$ cat config.mk
export PLATFORM = asap7
export DESIGN_NAME = pixel_readout_encoder_flat
export DESIGN_NICKNAME = d
export VERILOG_FILES = /design/src/rtl/pixel_readout_encoder_if.sv /design/src/rtl/pixel_readout_encoder.sv /design/src/flat_wrapper.sv
export SDC_FILE = /design/constraint.sdc
export NUM_CORES = 1
export LEC_CHECK = 0
export BUFFER_PORTS_ARGS = -buffer_cell BUFx2_ASAP7_75t_R
export CAP_MARGIN = 25
export CORE_UTILIZATION = 55
export CORNER = TC
export DETAILED_ROUTE_END_ITERATION = 16
export GPL_ROUTABILITY_DRIVEN = 0
export MAX_ROUTING_LAYER = M5
export PLACE_DENSITY_LB_ADDON = 0.2
export SETUP_SLACK_MARGIN = 40.0
export SLEW_MARGIN = 20
export SYNTH_ARGS = -nofsm -noshare
export SYNTH_HDL_FRONTEND = slang
export SYNTH_SLANG_ARGS = --single-unit
$ cat constraint.sdc
# times in ps, capacitances in fF
create_clock -name clk -period 1130 [get_ports clk]
set_input_delay 113 -clock clk [delete_from_list [all_inputs] [get_ports clk]]
set_output_delay 113 -clock clk [all_outputs]
set_load 5 [all_outputs]
$ cat src/rtl/pixel_readout_encoder_if.sv
// Pixel readout encoder bus: hit/mask inputs, read handshake,
// presented address, per-pixel reset pulses and pending-hit count.
interface pixel_readout_encoder_if #(
  parameter int N_PIX = 8
);
  localparam int AW = $clog2(N_PIX);

  logic [N_PIX-1:0] state;
  logic [N_PIX-1:0] mask;
  logic             read;
  logic [AW-1:0]    addr;
  logic             valid;
  logic [N_PIX-1:0] reset;
  logic [AW:0]      hit_count;

  modport master (
    output state, mask, read,
    input  addr, valid, reset, hit_count
  );

  modport slave (
    input  state, mask, read,
    output addr, valid, reset, hit_count
  );
endinterface

$ cat src/rtl/pixel_readout_encoder.sv
// Sticky-hit priority encoder: captures pixel hits, presents one
// address at a time and pulses that pixel's reset after each read.
module pixel_readout_encoder #(
  parameter int N_PIX       = 8,
  parameter int ROUND_ROBIN = 0,
  parameter int CLR_CYCLES  = 1
) (
  input logic clk,
  input logic reset_encoder_n,
  pixel_readout_encoder_if.slave bus
);
  localparam int AW = $clog2(N_PIX);

  typedef enum logic [1:0] {
    IDLE,
    PRESENT,
    CLEAR
  } fsm_t;

  fsm_t             fsm_q, fsm_d;
  logic [N_PIX-1:0] hit_q, hit_d;
  logic [N_PIX-1:0] reset_q, reset_d;
  logic [AW-1:0]    addr_q, addr_d;
  logic [AW-1:0]    rr_q, rr_d;
  logic             valid_q, valid_d;
  logic [3:0]       cnt_q, cnt_d;
  logic [AW:0]      hit_count_q, hit_count_d;

  logic [N_PIX-1:0] addr_oh;
  logic [N_PIX-1:0] clr_mask;
  logic [N_PIX-1:0] served;
  logic [N_PIX-1:0] cand;
  logic [N_PIX-1:0] cand_ex;
  logic [AW-1:0]    win;
  logic [AW-1:0]    win_ex;
  logic             drop;
  logic             take;

  // Rotate so the scan starts at rr+1, then take the first (rotating)
  // or last (fixed, highest index) set bit and undo the rotation.
  function automatic logic [AW-1:0] pick(
    input logic [N_PIX-1:0] v,
    input logic [AW-1:0]    rr
  );
    logic [N_PIX-1:0] r;
    logic             found;
    int               sh;
    int               k;
    sh = (int'(rr) + 1 >= N_PIX) ? 0 : int'(rr) + 1;
    if (ROUND_ROBIN == 0) sh = 0;
    r = N_PIX'({v, v} >> sh);
    k = 0;
    found = 1'b0;
    for (int i = 0; i < N_PIX; i++) begin
      if (r[0]) begin
        if (ROUND_ROBIN == 0) begin
          k = i;
        end else if (!found) begin
          k = i;
          found = 1'b1;
        end
      end
      r = r >> 1;
    end
    k = k + sh;
    if (k >= N_PIX) k = k - N_PIX;
    return AW'(k);
  endfunction

  function automatic logic [AW:0] popcnt(
    input logic [N_PIX-1:0] v
  );
    logic [N_PIX-1:0] t;
    logic [AW:0]      c;
    t = v;
    c = '0;
    for (int i = 0; i < N_PIX; i++) begin
      c = c + (AW+1)'(t[0]);
      t = t >> 1;
    end
    return c;
  endfunction

  assign addr_oh  = N_PIX'(1) << addr_q;
  assign drop     = (fsm_q == PRESENT) && bus.mask[addr_q];
  assign take     = (fsm_q == PRESENT) && !drop && bus.read;
  assign clr_mask = (fsm_q == CLEAR) ? addr_oh : '0;
  assign served   = take ? addr_oh : '0;
  assign cand     = hit_q & ~bus.mask;
  assign cand_ex  = cand & ~addr_oh;
  assign win      = pick(cand, rr_q);
  assign win_ex   = pick(cand_ex, rr_q);

  // Sticky hit capture; the pixel being cleared and masked pixels are ignored.
  always_comb begin
    hit_d = (hit_q | (bus.state & ~bus.mask & ~clr_mask))
          & ~served & ~bus.mask;
    hit_count_d = popcnt(hit_d);
  end

  // Serve sequence: present a winner, wait for read, pulse its reset.
  always_comb begin
    fsm_d   = fsm_q;
    addr_d  = addr_q;
    valid_d = valid_q;
    reset_d = reset_q;
    cnt_d   = cnt_q;
    rr_d    = rr_q;
    unique case (fsm_q)
      IDLE: begin
        valid_d = 1'b0;
        if (|cand) begin
          addr_d  = win;
          valid_d = 1'b1;
          fsm_d   = PRESENT;
        end
      end
      PRESENT: begin
        if (drop) begin
          valid_d = 1'b0;
          fsm_d   = IDLE;
        end else if (take) begin
          valid_d = 1'b0;
          rr_d    = addr_q;
          reset_d = addr_oh;
          cnt_d   = 4'(CLR_CYCLES - 1);
          fsm_d   = CLEAR;
        end
      end
      CLEAR: begin
        if (cnt_q == '0) begin
          reset_d = '0;
          if (|cand_ex) begin
            addr_d  = win_ex;
            valid_d = 1'b1;
            fsm_d   = PRESENT;
          end else begin
            fsm_d = IDLE;
          end
        end else begin
          cnt_d = cnt_q - 4'd1;
        end
      end
      default: begin
        valid_d = 1'b0;
        reset_d = '0;
        fsm_d   = IDLE;
      end
    endcase
  end

  // State and registered outputs, synchronous active-low reset.
  always_ff @(posedge clk) begin
    if (!reset_encoder_n) begin
      fsm_q       <= IDLE;
      hit_q       <= '0;
      addr_q      <= '1;
      valid_q     <= 1'b0;
      reset_q     <= '0;
      cnt_q       <= '0;
      rr_q        <= AW'(N_PIX - 1);
      hit_count_q <= '0;
    end else begin
      fsm_q       <= fsm_d;
      hit_q       <= hit_d;
      addr_q      <= addr_d;
      valid_q     <= valid_d;
      reset_q     <= reset_d;
      cnt_q       <= cnt_d;
      rr_q        <= rr_d;
      hit_count_q <= hit_count_d;
    end
  end

  assign bus.addr      = addr_q;
  assign bus.valid     = valid_q;
  assign bus.reset     = reset_q;
  assign bus.hit_count = hit_count_q;
endmodule

$ cat src/flat_wrapper.sv
// flat-port wrapper written by rule: the top's interface ports become plain ports
module pixel_readout_encoder_flat 
#(
  parameter int N_PIX       = 8,
  parameter int ROUND_ROBIN = 0,
  parameter int CLR_CYCLES  = 1
)
  (clk, reset_encoder_n, bus_state, bus_mask, bus_read, bus_addr, bus_valid, bus_reset, bus_hit_count);
  pixel_readout_encoder_if #(.N_PIX(N_PIX)) bus_i ();
  input logic clk;
  input logic reset_encoder_n;
  input wire logic [$bits(bus_i.state)-1:0] bus_state;
  input wire logic [$bits(bus_i.mask)-1:0] bus_mask;
  input wire logic [$bits(bus_i.read)-1:0] bus_read;
  output wire logic [$bits(bus_i.addr)-1:0] bus_addr;
  output wire logic [$bits(bus_i.valid)-1:0] bus_valid;
  output wire logic [$bits(bus_i.reset)-1:0] bus_reset;
  output wire logic [$bits(bus_i.hit_count)-1:0] bus_hit_count;
  assign bus_i.state = bus_state;
  assign bus_i.mask = bus_mask;
  assign bus_i.read = bus_read;
  assign bus_addr = bus_i.addr;
  assign bus_valid = bus_i.valid;
  assign bus_reset = bus_i.reset;
  assign bus_hit_count = bus_i.hit_count;
  pixel_readout_encoder #(.N_PIX(N_PIX), .ROUND_ROBIN(ROUND_ROBIN), .CLR_CYCLES(CLR_CYCLES)) u_core (.clk(clk), .reset_encoder_n(reset_encoder_n), .bus(bus_i));
endmodule
==> run metrics <==
status=completed; clock sink count=30; Tmin final=721 ps; Via density=6.82; PD cells=2730 mW/mm²; Clock power frac=17.6%; dominant cells by area after synthesis=DFFHQNx1 28%, AND2x2 5.9%, NOR2x1 5.7%; Setup crit start kind=flop; grt ovf=0; number of buffers added on ports=34; Sw Ratio=38.8%; die height=9.50 µm; Clock Skew=3.77 ps; sequential fraction of the synthesis area=28.3%; drt pass-1 iters=4; Yosys reg bits=30; first-pass GRT wire length=1020 µm; vias in the first global route=2169; busiest grt layer=M2; final design utilization=63.1%; DIE AREA=90.2 µm²; cell area after layout=34.3 µm²; most common cell after layout, fill and taps aside=BUFx2; DR DRC count=0; core area=54.3 µm²; commonest non-fill, non-tap cells in the layout=41 x BUFx2, 36 x INVx1, 30 x DFFHQNx1; kind of critical path=flop to flop; share of cells above drive strength 1=38.9%; endpoints failing hold=0; syn nets=280; Synth top area share=28.3%; maximum vdd drop=658 µV; RSZ-0062 raised after global routing=no; Cell Area, Synth=30.9 µm²; # rows=27; Tot Pwr=0.0935 mW; detailed placement HPWL=487 µm; number of CTS-inserted buffers=5; Reg clk slew, reported paths=28 ps; initial drt markers=60; Avg WL per Cell=1.85 µm; Slew HR=53.3%; CTS tree=done; Setup WS pre-CTS=392 ps; leakage=29.7 nW; placed instance area=33.8 µm²; number of diodes=0; CTS Hold Buffers Added=0; # Max-Cap Violations=0; htree depth=2; Int Power=0.0572 mW; Post-Syn Instances=258; postcts setup bufs=0; Die Wd=9.50 µm; Max Slew Vio Count=0; Sequential Power Share=42.7%; # nets final=310; clock latency on the worst-skew pair=50 ps; sw power=0.0363 mW; Worst Path Arrival=759 ps; main flop type after synthesis=DFFHQNx1; asr flop ratio synth=0%; Syn. warnings=1; Initial Util=56.9%; M4 GRT Util=2.71%; # IOs=35; Worst Path Required=1168 ps; largest net degree at the start of global routing=27; # resized after CTS=0; Area Growth Syn to Fin=10.9%; setup TNS=0 ps; GRT M3 Usage=18.1%; Critical Path End Type=flop; Routed Antenna Nets=0; total wire length=631 µm; vias=2331; Slew @ Worst Pin=150 ps; Mean Syn Cell Area=0.120 µm²; crit path max fanout=11; M2 usage=20.0%; Final Setup Violations=0; fin worst setup slack=409 ps; Yosys cell types=39; root buffer cell=BUFx2; Max clock buf depth=2; largest area contributor in the netlist=DFFHQNx1; part of the cycle the worst path needs=63.8%; fill count=364; Comb pwr share=39.6%; GR Util All Layers=11.7%; HP Class=flop to flop; f_max=1390 MHz
layout make-up:
cell class / count / area (µm²) / area share (%)
well taps: 54 / 1.57 / 4.59
multi-input cells: 178 / 19.2 / 56.1
clock buffers: 7 / 0.510 / 1.49
flip-flops and latches: 30 / 8.75 / 25.5
inverters: 39 / 1.75 / 5.10
repair buffers: 34 / 2.48 / 7.23
flip-flops by register name, indices dropped and copies added (netlist names):
register,cells
u_core.fsm_q,2
u_core.bus.reset,8
u_core.bus.hit_count,4
u_core.bus.addr,3
u_core.bus.valid,1
u_core.cnt_q,4
u_core.hit_q,8
metal layers:
layer / wire, µm / up-vias
M3: 305 / 129
M7: 0 / -
M5: 19 / 0
M2: 242 / 1241
M6: 0 / 0
M1: - / 935
M4: 64 / 26
cell usage after synthesis (4+ instances only):
library cell  number
AND2x2            21
AND3x1            18
AO21x1            13
AO221x1            5
AOI211x1           5
AOI21x1            4
BUFx2              4
BUFx6f             5
DFFHQNx1          30
INVx1             36
NAND2x1           14
NOR2x1            20
OA211x2            6
OA21x2            16
OAI21x1            5
OR2x2              9
OR3x1              6
power groups by stage:
stage	Clock (mW)	Combinational, mW	Sequential, mW
final	0.0165	0.0371	0.0400
after global routing	0.0176	0.0387	0.0402
after CTS	0.0165	0.0372	0.0399
after detailed placement	0	0.0370	0.0413
after global placement	0	0.0367	0.0413
after floorplan	0	0.0368	0.0378
cell families (layout without fill, tap and decap cells):
logic type | count (synthesis) | after routing | share of synthesized area [%]
AO/OA/AOI/OAI | 66 | 66 | 26.4
XOR/XNOR | 2 | 2 | 1.04
adder cells (fa/ha/maj) | 4 | 4 | 2.40
buffers and inverters | 50 | 80 | 9.52
flip-flops | 30 | 30 | 28.3
AND/OR/NAND/NOR | 106 | 106 | 32.3
critical path, cell delays in order (launching register included):
cell	delay, ps
DFFHQNx1	98
AND2x2	44
OA211x2	40
AO21x1	27
OA211x2	49
AND2x4	30
AOI211x1	22
FAx1	77
XNOR2x2	50
FAx1	69
INVx1	18
FAx1	38
XOR2x2	46
OR3x1	30
AO21x1	22
OA31x2	27
NAND3x1	16
metrics by stage:
stage / hold WS (ps) / std cells
after CTS: 70.5 / 342
after detailed placement: 70.7 / 335
after global placement: 70.0 / 335
after global routing: 71.9 / 342
final: 69.9 / 342
after floorplan: 67.3 / 258
worst paths after layout:
kind,depth (start not counted),slack [ps],start,end
max,16,409,u_core.bus.addr[0]$_SDFFE_PN1P_,u_core.bus.hit_count[1]$_SDFF_PN0_
min,2,70,u_core.bus.reset[7]$_SDFFE_PN0P_,u_core.bus.reset[7]$_SDFFE_PN0P_
max reg2reg,16,409,u_core.bus.addr[0]$_SDFFE_PN1P_,u_core.bus.hit_count[1]$_SDFF_PN0_
min reg2reg,2,70,u_core.bus.reset[7]$_SDFFE_PN0P_,u_core.bus.reset[7]$_SDFFE_PN0P_
Power figures use the tool's default switching activity.
